==> config.mk <==
export PLATFORM = asap7
export DESIGN_NAME = pipe_stage_reg
export DESIGN_NICKNAME = d
export VERILOG_FILES = /design/src/rtl/pipe_pkg.sv /design/src/rtl/sat_counter.sv /design/src/rtl/pipe_stage_reg.sv
export SDC_FILE = /design/constraint.sdc
export NUM_CORES = 1
export LEC_CHECK = 0
export ABC_AREA = 1
export BUFFER_PORTS_ARGS = -buffer_cell BUFx4_ASAP7_75t_R
export CORE_MARGIN = 1
export CORE_UTILIZATION = 44
export CORNER = TC
export CTS_BUF_LIST = BUFx16f_ASAP7_75t_R
export DETAILED_ROUTE_END_ITERATION = 8
export PLACE_DENSITY = 0.89
export SETUP_SLACK_MARGIN = 50.0
export SLEW_MARGIN = 20
export SYNTH_ARGS = -nofsm -noshare
export SYNTH_HDL_FRONTEND = slang
export SYNTH_SLANG_ARGS = --single-unit
==> constraint.sdc <==
# times in ps, capacitances in fF
create_clock -name clk -period 190 [get_ports clk]
set_clock_uncertainty 20 [all_clocks]
set_input_delay 28.5 -clock clk [delete_from_list [all_inputs] [get_ports clk]]
set_output_delay 28.5 -clock clk [all_outputs]
set_load 5 [all_outputs]
==> src/rtl/pipe_pkg.sv <==
// Shared pipeline definitions: exception codes, flush target, D/E lane map,
// and the per-stage control record.
package pipe_pkg;

    localparam int unsigned EXC_W = 5;

    // Exception codes (MIPS Cause.ExcCode encoding); 0 means no exception.
    localparam logic [EXC_W-1:0] EXC_NONE = 5'd0;
    localparam logic [EXC_W-1:0] EXC_ADEL = 5'd4;
    localparam logic [EXC_W-1:0] EXC_ADES = 5'd5;
    localparam logic [EXC_W-1:0] EXC_SYS  = 5'd8;
    localparam logic [EXC_W-1:0] EXC_BP   = 5'd9;
    localparam logic [EXC_W-1:0] EXC_RI   = 5'd10;
    localparam logic [EXC_W-1:0] EXC_OV   = 5'd12;

    // Exception handler entry, loaded into the PC on flush.
    localparam logic [31:0] FLUSH_PC = 32'h0000_4180;

    // Lane assignment for the decode/execute boundary.
    localparam int unsigned LANE_V1  = 0;
    localparam int unsigned LANE_V2  = 1;
    localparam int unsigned LANE_EXT = 2;
    localparam int unsigned LANE_PC8 = 3;

    typedef struct packed {
        logic [31:0]      pc;
        logic [31:0]      instr;
        logic [EXC_W-1:0] exc;
        logic             bd;
        logic             bj;
    } stage_ctrl_t;

endpackage

==> src/rtl/sat_counter.sv <==
// Saturating up-counter with synchronous clear; clear wins over increment.
module sat_counter #(
    parameter int unsigned WIDTH = 4
) (
    input  logic             clk,
    input  logic             reset,
    input  logic             clr,
    input  logic             inc,
    output logic [WIDTH-1:0] cnt
);

    localparam logic [WIDTH-1:0] CntMax = '1;

    logic [WIDTH-1:0] cnt_q, cnt_d;

    // Next count: clear, saturating increment, or hold.
    always_comb begin
        cnt_d = cnt_q;
        if (clr) begin
            cnt_d = '0;
        end else if (inc && (cnt_q != CntMax)) begin
            cnt_d = cnt_q + 1'b1;
        end
    end

    // Count register with synchronous reset.
    always_ff @(posedge clk) begin
        if (reset) begin
            cnt_q <= '0;
        end else begin
            cnt_q <= cnt_d;
        end
    end

    assign cnt = cnt_q;

endmodule

==> src/rtl/pipe_stage_reg.sv <==
// Pipeline stage boundary register with stall, bubble, flush, valid bit and
// consecutive-stall counter. Priority: reset > flush > stall > bubble > load.
// Define PIPE_STAGE_PERF_CNT_EN to build the bubble/flush event counters;
// otherwise those ports read constant 0.
module pipe_stage_reg
    import pipe_pkg::*;
#(
    parameter int unsigned NUM_LANES  = 4,
    parameter int unsigned EXC_W      = pipe_pkg::EXC_W,
    parameter logic [31:0] FLUSH_PC   = pipe_pkg::FLUSH_PC,
    parameter int unsigned HOLD_CNT_W = 4
) (
    input  logic                    clk,
    input  logic                    reset,
    input  logic                    i_stall,
    input  logic                    i_bubble,
    input  logic                    i_flush,
    input  logic                    i_valid,
    input  logic [31:0]             i_pc,
    input  logic [31:0]             i_instr,
    input  logic [NUM_LANES*32-1:0] i_data,
    input  logic [EXC_W-1:0]        i_exc,
    input  logic                    i_bd,
    input  logic                    i_bj,
    output logic                    o_valid,
    output logic [31:0]             o_pc,
    output logic [31:0]             o_instr,
    output logic [NUM_LANES*32-1:0] o_data,
    output logic [EXC_W-1:0]        o_exc,
    output logic                    o_bd,
    output logic                    o_bj,
    output logic [HOLD_CNT_W-1:0]   o_hold_cnt,
    output logic [31:0]             o_bubble_cnt,
    output logic [31:0]             o_flush_cnt
);

    localparam int unsigned DataW = NUM_LANES * 32;

    logic             valid_q, valid_d;
    logic [31:0]      pc_q, pc_d;
    logic [31:0]      instr_q, instr_d;
    logic [DataW-1:0] data_q, data_d;
    logic [EXC_W-1:0] exc_q, exc_d;
    logic             bd_q, bd_d;
    logic             bj_q, bj_d;

    // Payload next-state; defaults hold, which is exactly the stall behaviour.
    always_comb begin
        valid_d = valid_q;
        pc_d    = pc_q;
        instr_d = instr_q;
        data_d  = data_q;
        exc_d   = exc_q;
        bd_d    = bd_q;
        bj_d    = bj_q;
        if (i_flush) begin
            valid_d = 1'b0;
            pc_d    = FLUSH_PC;
            instr_d = '0;
            data_d  = '0;
            exc_d   = '0;
            bd_d    = 1'b0;
            bj_d    = 1'b0;
        end else if (!i_stall) begin
            if (i_bubble) begin
                // Keep PC/BD so an interrupt on the bubble reports a correct EPC.
                valid_d = 1'b0;
                pc_d    = i_pc;
                instr_d = '0;
                data_d  = '0;
                exc_d   = '0;
                bd_d    = i_bd;
                bj_d    = 1'b0;
            end else begin
                valid_d = i_valid;
                pc_d    = i_pc;
                instr_d = i_instr;
                data_d  = i_data;
                exc_d   = i_exc;
                bd_d    = i_bd;
                bj_d    = i_bj;
            end
        end
    end

    // Payload registers with synchronous reset.
    always_ff @(posedge clk) begin
        if (reset) begin
            valid_q <= 1'b0;
            pc_q    <= '0;
            instr_q <= '0;
            data_q  <= '0;
            exc_q   <= '0;
            bd_q    <= 1'b0;
            bj_q    <= 1'b0;
        end else begin
            valid_q <= valid_d;
            pc_q    <= pc_d;
            instr_q <= instr_d;
            data_q  <= data_d;
            exc_q   <= exc_d;
            bd_q    <= bd_d;
            bj_q    <= bj_d;
        end
    end

    assign o_valid = valid_q;
    assign o_pc    = pc_q;
    assign o_instr = instr_q;
    assign o_data  = data_q;
    assign o_exc   = exc_q;
    assign o_bd    = bd_q;
    assign o_bj    = bj_q;

    // Counts only while stalled; any flush or non-stall cycle restarts it.
    logic hold_clr;
    assign hold_clr = i_flush | ~i_stall;

    sat_counter #(
        .WIDTH (HOLD_CNT_W)
    ) u_hold_cnt (
        .clk   (clk),
        .reset (reset),
        .clr   (hold_clr),
        .inc   (i_stall),
        .cnt   (o_hold_cnt)
    );

`ifdef PIPE_STAGE_PERF_CNT_EN
    logic [31:0] bubble_cnt_q;
    logic [31:0] flush_cnt_q;
    logic        bubble_taken;

    assign bubble_taken = i_bubble & ~i_stall & ~i_flush;

    // Free-running wrap counters of bubbles and flushes actually taken.
    always_ff @(posedge clk) begin
        if (reset) begin
            bubble_cnt_q <= '0;
            flush_cnt_q  <= '0;
        end else begin
            if (bubble_taken) begin
                bubble_cnt_q <= bubble_cnt_q + 32'd1;
            end
            if (i_flush) begin
                flush_cnt_q <= flush_cnt_q + 32'd1;
            end
        end
    end

    assign o_bubble_cnt = bubble_cnt_q;
    assign o_flush_cnt  = flush_cnt_q;
`else
    assign o_bubble_cnt = '0;
    assign o_flush_cnt  = '0;
`endif

endmodule

## Word-level counts from Yosys, hierarchy flattened

Cells that the tools add are included.

| storage, ports and cells | value |
|---|---|
| register bits after elaboration | 204 |

| cells by class | value |
|---|---|
| $add $sub $neg | 1 |
| eq/ne operators | 2 |
| multiplexer cells | 7 |
| bitwise operators | 2 |
| reduce and logical (&&, ||, !) cells | 3 |

Operator list:

| kind | number |
|---|---|
| two-way mux 128 bit | 1 |
| two-way mux 32 bit | 1 |
| two-way mux 15 bit | 2 |
| two-way mux 5 bit | 1 |
| adder 4 x 1 -> 4 bit (second input constant) | 1 |
| != test 4 bit (second input constant) | 1 |
| OR reduction 2 bit | 2 |
| two-way mux 1 bit | 2 |
| != test 2 x 1 -> 1 bit (second input constant) | 1 |
| logical AND 1 bit | 1 |
| NOT 1 bit | 1 |
| OR 1 bit | 1 |

## Longest topological paths before layout

Gate-level depths: netlist of the first run.

| logic depth | value |
|---|---|
| depth in word-level cells | 3 |
| depth in mapped cells | 6 |

## Cells and area by module

Synthesis of the first run repeated with hierarchy kept, for this count alone.

| unflattened totals | value |
|---|---|
| cell total of the unflattened synthesis | 1,164 |
| area, all modules | 141.324 um^2 |

By module, submodules not included:

| module | instances | cells an instance | area each (um^2) |
|---|---|---|---|
| pipe_stage_reg | 1 | 1,136 | 137.708 |
| sat_counter | 1 | 28 | 3.616 |

## Worst setup path after synthesis of the first run

Ideal clock, no wire load.

| timing | value |
|---|---|
| kind | input-to-reg |
| from | input reset |
| to | register data_q[100], in the netlist o_data[100] |
| setup time | 20.6 ps |
| data arrival time | 154.5 ps |
| data required time | 149.4 ps |
| path slack | -5.1 ps |
| stages on the path | 6 |
| path buffers | 3 |
| cells stage by stage | BUFx3 > NOR2x2 > INVx3 > BUFx6f > BUFx5 > NOR2x2 |

| on the way | value |
|---|---|
| cells in the longest elaborated chain, start to end | 1 |

RTL lines:

| what | line | text |
|---|---|---|
| start, declared | pipe_stage_reg.sv:14 | `input logic reset,` |
| OR reduction 2 bit (no line) | -- |  |
| end signal, assigned | pipe_stage_reg.sv:100 | `data_q <= data_d;` |
| end, declared | pipe_stage_reg.sv:42 | `logic [DataW-1:0] data_q, data_d;` |

Every way passes these cells.
A chain may end at the register's enable or synchronous reset.

## Worst setup path after layout of the first run

| timing | value |
|---|---|
| from | register u_hold_cnt.cnt_q[1], in the netlist u_hold_cnt.cnt[1] |
| to | output o_hold_cnt[1] |

RTL lines:

| what | line | text |
|---|---|---|
| start, declared | sat_counter.sv:14 | `logic [WIDTH-1:0] cnt_q, cnt_d;` |
| start signal, assigned | sat_counter.sv:31 | `cnt_q <= cnt_d;` |
| end, declared | pipe_stage_reg.sv:32 | `output logic [HOLD_CNT_W-1:0] o_hold_cnt,` |

No word-level cell between the ends.

==> impl_metrics.prom, run 1 <==
# TYPE chip_impl_metric gauge
chip_impl_info{name="status",value="complete, but fails checks"} 1
chip_impl_info{name="violations",value="setup timing"} 1
chip_impl_metric{name="final_util",unit=""} 0.875
chip_impl_metric{name="drv_cap",unit=""} 0
chip_impl_info{name="cts_tree",value="done"} 1
chip_impl_info{name="critPathTopFamily",value="flip-flops"} 1
chip_impl_metric{name="finalNonFillerCells",unit=""} 2210
chip_impl_metric{name="final_cell_area",unit="um^2"} 257
chip_impl_metric{name="max_freq",unit="MHz"} 4420
chip_impl_metric{name="nNetsFinal",unit=""} 2285
chip_impl_metric{name="detailedPlacementHpwl",unit="mm"} 2.66
chip_impl_info{name="critical_path.slowest_cell",value="DFFHQNx1"} 1
chip_impl_metric{name="wl_per_cell",unit="um"} 3.00
chip_impl_metric{name="clock_sinks",unit=""} 204
chip_impl_metric{name="first_pass_iters",unit=""} 4
chip_impl_metric{name="hold_viol",unit=""} 0
chip_impl_metric{name="power.leakage",unit="nW"} 325
chip_impl_metric{name="gr-total-overflow",unit=""} 0
chip_impl_metric{name="worst-path-buf-inv",unit=""} 3
chip_impl_metric{name="timing_max_transition_violations_final",unit=""} 0
chip_impl_metric{name="grt_max_degree",unit=""} 47
chip_impl_metric{name="grt_pass1_vias",unit=""} 13300
chip_impl_metric{name="required",unit="ps"} 142
chip_impl_metric{name="multi_input_area",unit="um^2"} 53.7
chip_impl_metric{name="fin_hold_ws",unit="ps"} 0.280
chip_impl_metric{name="power_frac_seq",unit=""} 0.414
chip_impl_info{name="worst-setup-path-type",value="reg -> out"} 1
chip_impl_info{name="holdCritPathClass",value="in -> reg"} 1
chip_impl_metric{name="arrival",unit="ps"} 178
chip_impl_metric{name="die_height",unit="um"} 19.4
chip_impl_info{name="element_type_at_the_critical_path_start",value="register"} 1
chip_impl_metric{name="grt_pass1_wl",unit="mm"} 7.68
chip_impl_metric{name="synth_compound_area_frac",unit=""} 0.220
chip_impl_metric{name="p_sw_frac",unit=""} 0.294
chip_impl_metric{name="post-layout-total-power",unit="mW"} 3.21
chip_impl_metric{name="p_per_area",unit="nW/um^2"} 12500
chip_impl_metric{name="vias",unit=""} 15000
chip_impl_metric{name="p_int",unit="mW"} 2.26
chip_impl_metric{name="groute.usage.overall",unit=""} 0.167
chip_impl_metric{name="setup_total_negative_slack",unit="ps"} -4105
chip_impl_metric{name="num_rows",unit=""} 63
chip_impl_metric{name="cts.reportedPaths.clkPinSlew",unit="ps"} 23
chip_impl_metric{name="p_comb_frac",unit=""} 0.268
chip_impl_metric{name="cts_made_buffers",unit=""} 13
chip_impl_metric{name="slew_headroom",unit=""} 0.762
chip_impl_metric{name="post_synth.cell_area_avg",unit="um^2"} 0.138
chip_impl_metric{name="synthAdderAreaFrac",unit=""} 0
chip_impl_metric{name="place_inst",unit=""} 1480
chip_impl_metric{name="synth_seq_area_share",unit=""} 0.449
chip_impl_info{name="end_kind",value="primary output"} 1
chip_impl_metric{name="power_frac_clock",unit=""} 0.318
chip_impl_metric{name="worstMarginPinSlew",unit="ps"} 76.1
chip_impl_metric{name="globalplace.congestion",unit=""} 0.588
chip_impl_metric{name="htree_levels",unit=""} 1
chip_impl_info{name="root_buffer_master",value="BUFx16f"} 1
chip_impl_metric{name="numPortBuffers",unit=""} 408
chip_impl_metric{name="synth_cell_type_count",unit=""} 21
chip_impl_metric{name="diodes",unit=""} 0
chip_impl_metric{name="synthDominantCellAreaShare",unit=""} 0.449
chip_impl_metric{name="post_dp_cell_area",unit="um^2"} 178
chip_impl_metric{name="worst_slack",unit="ps"} -36.3
chip_impl_metric{name="dieArea",unit="um^2"} 375
chip_impl_metric{name="yosys.area_share.xor_xnor",unit=""} 0
chip_impl_info{name="yosys-top-cells-area",value="DFFHQNx1, AOI22x1, NOR2x2, INVx1, BUFx2"} 1
chip_impl_metric{name="layout-drive-gt1-share",unit=""} 0.717
chip_impl_metric{name="yosys.area_share.simple",unit=""} 0.179
chip_impl_metric{name="worst_ir_drop_vdd",unit="mV"} 10.0
chip_impl_metric{name="critical_path.max_fanout",unit=""} 2
chip_impl_metric{name="setup_violations",unit=""} 204
chip_impl_metric{name="post-route-drc-count",unit=""} 0
chip_impl_metric{name="clock_path_buffers",unit=""} 3
chip_impl_metric{name="gate_count_of_the_mapped_netlist",unit=""} 959
chip_impl_metric{name="ff_latch_area",unit="um^2"} 59.5
chip_impl_info{name="path_cells",value="BUFx3 > INVx2 > BUFx6f"} 1
chip_impl_metric{name="cpPeakStageDelay",unit="ps"} 57
chip_impl_metric{name="syn-cell-area",unit="um^2"} 133
chip_impl_info{name="largest_family_of_logic_cells_by_synthesized_area",value="compound AO/OA/AOI/OAI gates"} 1
chip_impl_metric{name="die_x",unit="um"} 19.4
chip_impl_metric{name="p_switching",unit="mW"} 0.942
chip_impl_metric{name="insertion_delay",unit="ps"} 66
chip_impl_metric{name="route.antenna.remaining_nets",unit=""} 0
chip_impl_metric{name="yosysWarningCount",unit=""} 1
chip_impl_metric{name="timing.final.crit_share",unit=""} 1.19
chip_impl_metric{name="drt_first_iter_violations",unit=""} 283
chip_impl_metric{name="post_drt_via_cell_ratio",unit=""} 6.80
chip_impl_info{name="rsz0062_at_grt",value="true"} 1
chip_impl_info{name="yosys.area.top_type",value="DFFHQNx1"} 1
chip_impl_metric{name="pin_count",unit=""} 473
chip_impl_metric{name="wl",unit="mm"} 6.64
chip_impl_metric{name="starting_density",unit=""} 0.451
chip_impl_metric{name="layout.filler_cells",unit=""} 711
chip_impl_metric{name="dpl_worst_slack",unit="ps"} -18.6
chip_impl_metric{name="timing.final.crit_period",unit="ps"} 226
chip_impl_metric{name="ys_seq_elements",unit=""} 204
chip_impl_metric{name="coreArea",unit="um^2"} 294
chip_impl_metric{name="areaGrowthSynthToFinish",unit="%"} 93.9
-- repair_timing --
action / 4_1_cts / 5_1_grt
hold endpoints to repair: 200 / 34
pin swaps: 15 / 50
endpoints found under the setup margin: 208 / 383
hold buffers: 336 / 66
gates resized for setup: 549 / 130
setup buffers: 177 / 132
cloned: 0 / 0
-- path summary, 6_finish.rpt --
kind                            cells after the start              start  slack, ps                end
worst max-delay path                                3  u_hold_cnt.cnt[1]        -36      o_hold_cnt[1]
worst min-delay path                                5        i_instr[30]        0.3        o_instr[30]
worst max register to register                      6  u_hold_cnt.cnt[1]        0.6  u_hold_cnt.cnt[2]
worst min register to register                      2        o_instr[31]         51        o_instr[31]
-- cells by family after synthesis --
family          Yosys count
simple gates            209
buf+inv                 339
flops                   204
compound gates          206
other cells               1
-- power groups by stage --
stage | combinational (mW) | sequential, mW | clock, mW
global placement | 0.546 | 1.37 | 0
detailed placement | 0.550 | 1.37 | 0
finish | 0.858 | 1.33 | 1.02
CTS | 0.738 | 1.33 | 0.991
floorplan | 0.384 | 1.37 | 0
global route | 0.872 | 1.33 | 1.04
-- synthesized netlist by cell type --
library cell and instances:
BUFx6f 8, DFFHQNx1 204, BUFx3 6, NAND2x1 37, OAI21x1 1, AND2x2 1
NOR2x2 92, OA21x2 2, NOR2x1 77, BUFx5 11, INVx3 1, OA211x2 30
OAI22x1 5, BUFx4f 8, AOI21x1 3, AOI221x1 3, TIELOx1 1, INVx1 209
NOR3x1 2, BUFx2 96, AOI22x1 162
-- flip-flops by register name (all words and copies together), names as in the netlist --
signal	count
o_data	128
o_instr	32
o_pc	32
o_exc	5
u_hold_cnt.cnt	4
o_bd	1
o_bj	1
o_valid	1
-- routing by layer --
metal | track usage | wire length [um] | up-vias
M7 | 0.00138 | 1 | -
M6 | 0.000340 | 0 | 2
M5 | 0.0502 | 457 | 4
M4 | 0.0802 | 1070 | 390
M3 | 0.371 | 3290 | 1741
M2 | 0.306 | 1810 | 7762
M1 | - | - | 5128
-- area by class of cell --
type                       count  share of cell area
clock buffer                  14              0.0175
tie                           64              0.0109
clock inverter                 5             0.00250
tap                          126              0.0143
sequential                   204               0.231
multi-input combinational    415               0.209
inverter                     210              0.0457
timing repair buffer        1172               0.469
-- worst min-delay path: cells and delay by family --
family                 cells  cell delay, ps
AO/OA/AOI/OAI              1               9
buffers and inverters      3              58
AND/OR/NAND/NOR            1               9
-- placed cells by master, fill, tap and decap left out, types with 4 or more instances in the layout --
cell type	instances
BUFx2	402
BUFx6f	324
BUFx3	234
DFFHQNx1	204
BUFx4	203
INVx2	170
AOI22x1	162
NOR2x2	95
NOR2x1	74
TIELOx1	64
INVx1	43
OA211x2	30
NAND2x1	28
BUFx16f	14
NAND2x2	9
OAI22x1	5
BUFx24	4
(Power assumes the default switching activity.)
==> run 2, diff against run 1 <==
- CORE_MARGIN: 1 -> 1.5
- SKIP_CTS_REPAIR_TIMING: unset -> 1
==> run 2 against run 1 <==
The run ends with hold timing, setup timing unresolved. First-iteration DRC count is 26% lower. Utilization shrank 8.3 points. Routed wire length decreased by 17%. Count of clock-buffer cells in the layout shrank 1. Sequential share of layout area up 2.3 points. Cell count shrank 9.2%. Critical endpoint unchanged.
==> impl_metrics.prom, run 2 (synthesis results as in run 1) <==
# TYPE chip_impl_metric gauge
chip_impl_metric{name="worst_slack",unit="ps"} -35.9
chip_impl_info{name="worst-setup-path-type",value="reg -> out"} 1
chip_impl_metric{name="starting_density",unit=""} 0.450
chip_impl_metric{name="timing.final.crit_period",unit="ps"} 226
chip_impl_metric{name="post-route-drc-count",unit=""} 0
chip_impl_metric{name="clock_path_buffers",unit=""} 3
chip_impl_metric{name="first_pass_iters",unit=""} 4
chip_impl_metric{name="cts.reportedPaths.clkPinSlew",unit="ps"} 17
chip_impl_metric{name="required",unit="ps"} 142
chip_impl_metric{name="power.leakage",unit="nW"} 275
chip_impl_metric{name="p_int",unit="mW"} 2.18
chip_impl_metric{name="detailedPlacementHpwl",unit="mm"} 2.88
chip_impl_info{name="cts_tree",value="done"} 1
chip_impl_metric{name="pin_count",unit=""} 473
chip_impl_info{name="final_cell_mix",value="BUFx2, BUFx6f, DFFHQNx1, BUFx4, BUFx3"} 1
chip_impl_metric{name="drv_cap",unit=""} 0
chip_impl_metric{name="vias",unit=""} 13300
chip_impl_metric{name="fin_hold_ws",unit="ps"} -21.3
chip_impl_metric{name="groute.usage.overall",unit=""} 0.0997
chip_impl_metric{name="grt_pass1_vias",unit=""} 9455
chip_impl_metric{name="globalplace.congestion",unit=""} 0.590
chip_impl_metric{name="gr-total-overflow",unit=""} 0
chip_impl_metric{name="critical_path.max_fanout",unit=""} 3
chip_impl_metric{name="slew_headroom",unit=""} 0.708
chip_impl_metric{name="route.antenna.remaining_nets",unit=""} 0
chip_impl_metric{name="num_rows",unit=""} 63
chip_impl_metric{name="place_inst",unit=""} 1477
chip_impl_info{name="path_cells",value="BUFx3 > INVx2 > BUFx6f"} 1
chip_impl_metric{name="m4_length",unit="um"} 918
chip_impl_metric{name="power_frac_seq",unit=""} 0.431
chip_impl_metric{name="timing_max_transition_violations_final",unit=""} 0
chip_impl_metric{name="final_util",unit=""} 0.792
chip_impl_metric{name="timing.final.crit_share",unit=""} 1.19
chip_impl_metric{name="post-layout-total-power",unit="mW"} 3.08
chip_impl_info{name="end_kind",value="primary output"} 1
chip_impl_metric{name="max_freq",unit="MHz"} 4430
chip_impl_metric{name="insertion_delay",unit="ps"} 66
chip_impl_metric{name="power_frac_clock",unit=""} 0.320
chip_impl_metric{name="htree_levels",unit=""} 1
chip_impl_metric{name="cts_made_buffers",unit=""} 13
chip_impl_metric{name="drt_first_iter_violations",unit=""} 210
chip_impl_metric{name="clock_sinks",unit=""} 204
chip_impl_metric{name="layout-drive-gt1-share",unit=""} 0.665
chip_impl_metric{name="die_x",unit="um"} 20.4
chip_impl_metric{name="m3_wirelength",unit="mm"} 2.72
chip_impl_metric{name="routedLengthm2",unit="mm"} 1.62
chip_impl_metric{name="p_switching",unit="mW"} 0.899
chip_impl_metric{name="ff_latch_area",unit="um^2"} 59.5
chip_impl_metric{name="p_comb_frac",unit=""} 0.249
chip_impl_info{name="violations",value="hold timing, setup timing"} 1
chip_impl_metric{name="arrival",unit="ps"} 177
chip_impl_metric{name="worst_ir_drop_vdd",unit="mV"} 9.66
chip_impl_metric{name="setup_violations",unit=""} 204
chip_impl_metric{name="multi_input_area",unit="um^2"} 53.3
chip_impl_info{name="element_type_at_the_critical_path_start",value="register"} 1
chip_impl_metric{name="finalNonFillerCells",unit=""} 2006
chip_impl_metric{name="diodes",unit=""} 0
chip_impl_metric{name="grt_max_degree",unit=""} 29
chip_impl_info{name="status",value="complete, but fails checks"} 1
chip_impl_metric{name="worstMarginPinSlew",unit="ps"} 93.5
chip_impl_info{name="rsz0062_at_grt",value="true"} 1
chip_impl_metric{name="wl_per_cell",unit="um"} 2.76
chip_impl_info{name="layout_commonest_cell",value="BUFx2"} 1
chip_impl_metric{name="post_drt_via_cell_ratio",unit=""} 6.63
chip_impl_metric{name="numPortBuffers",unit=""} 408
chip_impl_info{name="root_buffer_master",value="BUFx16f"} 1
chip_impl_info{name="holdCritPathClass",value="in -> reg"} 1
chip_impl_metric{name="dieArea",unit="um^2"} 414
chip_impl_metric{name="largest_register_ffs",unit=""} 128
chip_impl_metric{name="grt_pass1_wl",unit="mm"} 5.26
chip_impl_metric{name="cpPeakStageDelay",unit="ps"} 57
chip_impl_metric{name="die_height",unit="um"} 20.4
chip_impl_metric{name="p_per_area",unit="nW/um^2"} 13200
chip_impl_metric{name="areaGrowthSynthToFinish",unit="%"} 76.1
chip_impl_metric{name="setup_total_negative_slack",unit="ps"} -3825
chip_impl_metric{name="p_sw_frac",unit=""} 0.292
chip_impl_metric{name="hold_viol",unit=""} 33
chip_impl_metric{name="nNetsFinal",unit=""} 2079
chip_impl_metric{name="coreArea",unit="um^2"} 295
chip_impl_metric{name="wl",unit="mm"} 5.54
chip_impl_info{name="critical_path.slowest_cell",value="DFFHQNx1"} 1
chip_impl_metric{name="layout.filler_cells",unit=""} 783
[run 2: power by group through the flow]
stage	combinational (mW)	sequential, mW	clock, mW
final	0.767	1.33	0.986
after global routing	0.787	1.33	1.01
after CTS	0.553	1.33	0.972
after detailed placement	0.551	1.37	0
after global placement	0.547	1.37	0
after floorplan	0.384	1.37	0
[run 2: cell type report]
class / instances / share of cell area
Clock inverter: 8 / 0.00375
Sequential cell: 204 / 0.255
Multi-Input combinational cell: 415 / 0.228
Inverter: 210 / 0.0481
Tie cell: 64 / 0.0120
Tap cell: 126 / 0.0157
Clock buffer: 13 / 0.0179
Timing Repair Buffer: 966 / 0.420
[run 2: worst max-delay path: cells and delay by family, from the launching register on]
family                 cells  cell delay (ps)
DFF                        1               57
buffers and inverters      3               54
[run 2: metal layers]
layer,global-route usage,vias to the layer above,part of all wire
M1,-,4718,-
M2,0.193,6910,0.29
M3,0.177,1368,0.49
M4,0.0870,294,0.17
M5,0.0398,6,0.051
M6,0,0,0.00054
M7,0,-,0
[run 2: metrics by stage]
stage,setup WS (ps),area (um^2)
global placement,-17.3,178
floorplan,9.36,141
detailed placement,-18.4,178
finish,-35.9,233
CTS,-47.3,183
global route,-42.4,233
[run 2: final timing paths]
check                      endpoint  slack (ps)  cells past startpoint               from
setup / recovery      o_hold_cnt[1]         -36                      3  u_hold_cnt.cnt[1]
setup reg to reg  u_hold_cnt.cnt[1]          17                      4  u_hold_cnt.cnt[0]
hold / removal             o_pc[14]         -21                      3           i_pc[14]
hold reg to reg             o_valid          34                      1            o_valid
==> run 3, diff against run 2 <==
- CORE_UTILIZATION: 44 -> 49
- PLACE_DENSITY: 0.89 -> 0.93
- RECOVER_POWER: unset -> 25
- clock period: 190 -> 230 ps (I/O delays scaled with it)
==> run 3 against run 2 <==
The run still ends with hold timing, setup timing unresolved. Non-clock buffer count fell by 4. Total power fell by 16%. Via count rose by 2.1%.
==> impl_metrics.prom, run 3 (synthesis results as in run 1) <==
# TYPE chip_impl_metric gauge
chip_impl_info{name="status",value="complete, but fails checks"} 1
chip_impl_info{name="violations",value="hold timing, setup timing"} 1
chip_impl_metric{name="cts_made_buffers",unit=""} 13
chip_impl_metric{name="die_x",unit="um"} 19.4
chip_impl_metric{name="drt_first_iter_violations",unit=""} 272
chip_impl_metric{name="hold_path_depth",unit=""} 3
chip_impl_metric{name="setup_total_negative_slack",unit="ps"} -18.0
chip_impl_metric{name="p_per_area",unit="nW/um^2"} 11200
chip_impl_info{name="crit_path_start",value="u_hold_cnt.cnt[1]"} 1
chip_impl_metric{name="detailedPlacementHpwl",unit="mm"} 2.90
chip_impl_metric{name="routedLengthm2",unit="mm"} 1.67
chip_impl_metric{name="dieArea",unit="um^2"} 378
chip_impl_metric{name="starting_density",unit=""} 0.499
chip_impl_info{name="holdCritStartpoint",value="i_pc[8]"} 1
chip_impl_metric{name="final_util",unit=""} 0.866
chip_impl_metric{name="vias",unit=""} 13600
chip_impl_info{name="element_type_at_the_critical_path_start",value="register"} 1
chip_impl_metric{name="place_inst",unit=""} 1467
chip_impl_metric{name="post-route-drc-count",unit=""} 0
chip_impl_metric{name="m3_wirelength",unit="mm"} 2.81
chip_impl_metric{name="arrival",unit="ps"} 183
chip_impl_metric{name="power.leakage",unit="nW"} 269
chip_impl_metric{name="numPortBuffers",unit=""} 408
chip_impl_metric{name="final_cell_area",unit="um^2"} 230
chip_impl_metric{name="die_height",unit="um"} 19.4
chip_impl_info{name="whs_endpoint",value="o_pc[8]"} 1
chip_impl_metric{name="timing_max_transition_violations_final",unit=""} 0
chip_impl_metric{name="post_dp_cell_area",unit="um^2"} 176
chip_impl_info{name="crit-reg2reg-capture",value="u_hold_cnt.cnt[1]"} 1
chip_impl_metric{name="m4_length",unit="um"} 960
chip_impl_metric{name="max_freq",unit="MHz"} 4200
chip_impl_metric{name="pin_count",unit=""} 473
chip_impl_metric{name="finalNonFillerCells",unit=""} 1996
chip_impl_metric{name="clock_sinks",unit=""} 204
chip_impl_metric{name="gr-total-overflow",unit=""} 0
chip_impl_metric{name="first_pass_iters",unit=""} 4
chip_impl_metric{name="hold_viol",unit=""} 34
chip_impl_metric{name="reg2reg_setup_slack",unit="ps"} 33
chip_impl_metric{name="drv_cap",unit=""} 0
chip_impl_info{name="layout_commonest_cell",value="BUFx2"} 1
chip_impl_metric{name="groute.usage.overall",unit=""} 0.109
chip_impl_metric{name="timing.final.crit_share",unit=""} 1.03
chip_impl_metric{name="globalplace.congestion",unit=""} 0.586
chip_impl_metric{name="coreArea",unit="um^2"} 266
chip_impl_metric{name="largest_register_ffs",unit=""} 128
chip_impl_info{name="cts_tree",value="done"} 1
chip_impl_metric{name="wl",unit="mm"} 5.78
chip_impl_metric{name="areaGrowthSynthToFinish",unit="%"} 73.8
chip_impl_info{name="end_kind",value="primary output"} 1
chip_impl_info{name="holdCritPathClass",value="in -> reg"} 1
chip_impl_metric{name="nNetsFinal",unit=""} 2075
chip_impl_metric{name="worst_slack",unit="ps"} -7.92
chip_impl_metric{name="route.antenna.remaining_nets",unit=""} 0
chip_impl_metric{name="grt_pass1_vias",unit=""} 9451
chip_impl_metric{name="wl_per_cell",unit="um"} 2.89
chip_impl_metric{name="critical_path.max_fanout",unit=""} 4
chip_impl_info{name="root_buffer_master",value="BUFx16f"} 1
chip_impl_info{name="final_cell_mix",value="BUFx2, BUFx6f, DFFHQNx1, BUFx4, BUFx3"} 1
chip_impl_metric{name="r2r_cells",unit=""} 5
chip_impl_metric{name="layout-drive-gt1-share",unit=""} 0.657
chip_impl_info{name="rsz0062_at_grt",value="true"} 1
chip_impl_metric{name="post_drt_via_cell_ratio",unit=""} 6.80
chip_impl_metric{name="insertion_delay",unit="ps"} 66
chip_impl_metric{name="htree_levels",unit=""} 1
chip_impl_metric{name="cts.reportedPaths.clkPinSlew",unit="ps"} 17
chip_impl_metric{name="clock_path_buffers",unit=""} 3
chip_impl_metric{name="worst_ir_drop_vdd",unit="mV"} 13.4
chip_impl_metric{name="num_rows",unit=""} 60
chip_impl_metric{name="grt_max_degree",unit=""} 59
chip_impl_metric{name="worstMarginPinSlew",unit="ps"} 274
chip_impl_metric{name="required",unit="ps"} 176
chip_impl_metric{name="slew_headroom",unit=""} 0.143
chip_impl_metric{name="timing.final.crit_period",unit="ps"} 238
chip_impl_info{name="worst-setup-path-type",value="reg -> out"} 1
chip_impl_metric{name="diodes",unit=""} 0
chip_impl_metric{name="grt_pass1_wl",unit="mm"} 5.33
chip_impl_info{name="critical_path.reg2reg.startpoint",value="u_hold_cnt.cnt[0]"} 1
chip_impl_metric{name="layout.filler_cells",unit=""} 618
chip_impl_metric{name="fin_hold_ws",unit="ps"} -14.4
chip_impl_metric{name="setup_violations",unit=""} 8
[run 3: worst max-delay path, cell delays in order (launching register included)]
cell	delay, ps
DFFHQNx1	67
INVx1	24
BUFx6f	24
[run 3: final cells by class]
type / count / area (um^2) / area share
timing repair buffer: 962 / 94.9 / 0.412
sequential: 204 / 59.5 / 0.258
multi-input combinational: 415 / 53.2 / 0.231
inverter: 210 / 11.1 / 0.0481
clock buffer: 15 / 4.81 / 0.0209
tap: 120 / 3.50 / 0.0152
tie: 64 / 2.80 / 0.0122
clock inverter: 6 / 0.656 / 0.00285
[run 3: worst max-delay path by stage]
stage,end,depth (start not counted)
floorplan,o_data[100],6
global placement,u_hold_cnt.cnt[1],5
detailed placement,u_hold_cnt.cnt[1],5
CTS,o_hold_cnt[0],2
global route,o_hold_cnt[1],2
finish,o_hold_cnt[1],2
[run 3: through the flow]
step | setup slack (ps) | total power, mW
2_1_floorplan | 43.4 | 1.44
3_3_place_gp | -6.73 | 1.57
3_5_place_dp | -6.44 | 1.57
4_1_cts | -21.6 | 2.38
5_1_grt | -10.4 | 2.61
6_report | -7.92 | 2.57
[run 3: metal layers]
layer	global-route usage	share of wire	vias up
M2	0.210	0.29	7074
M6	0	0	2
M1	-	-	4710
M4	0.0859	0.17	293
M5	0.0476	0.058	2
M7	0	0	-
M3	0.197	0.49	1491
[run 3: where the power goes]
part / leakage [nW] / internal (mW) / switching (mW)
logic: 216 / 0.296 / 0.325
clock network: 8.10 / 0.461 / 0.393
registers: 45.1 / 1.08 / 0.0161
total: 269 / 1.84 / 0.734
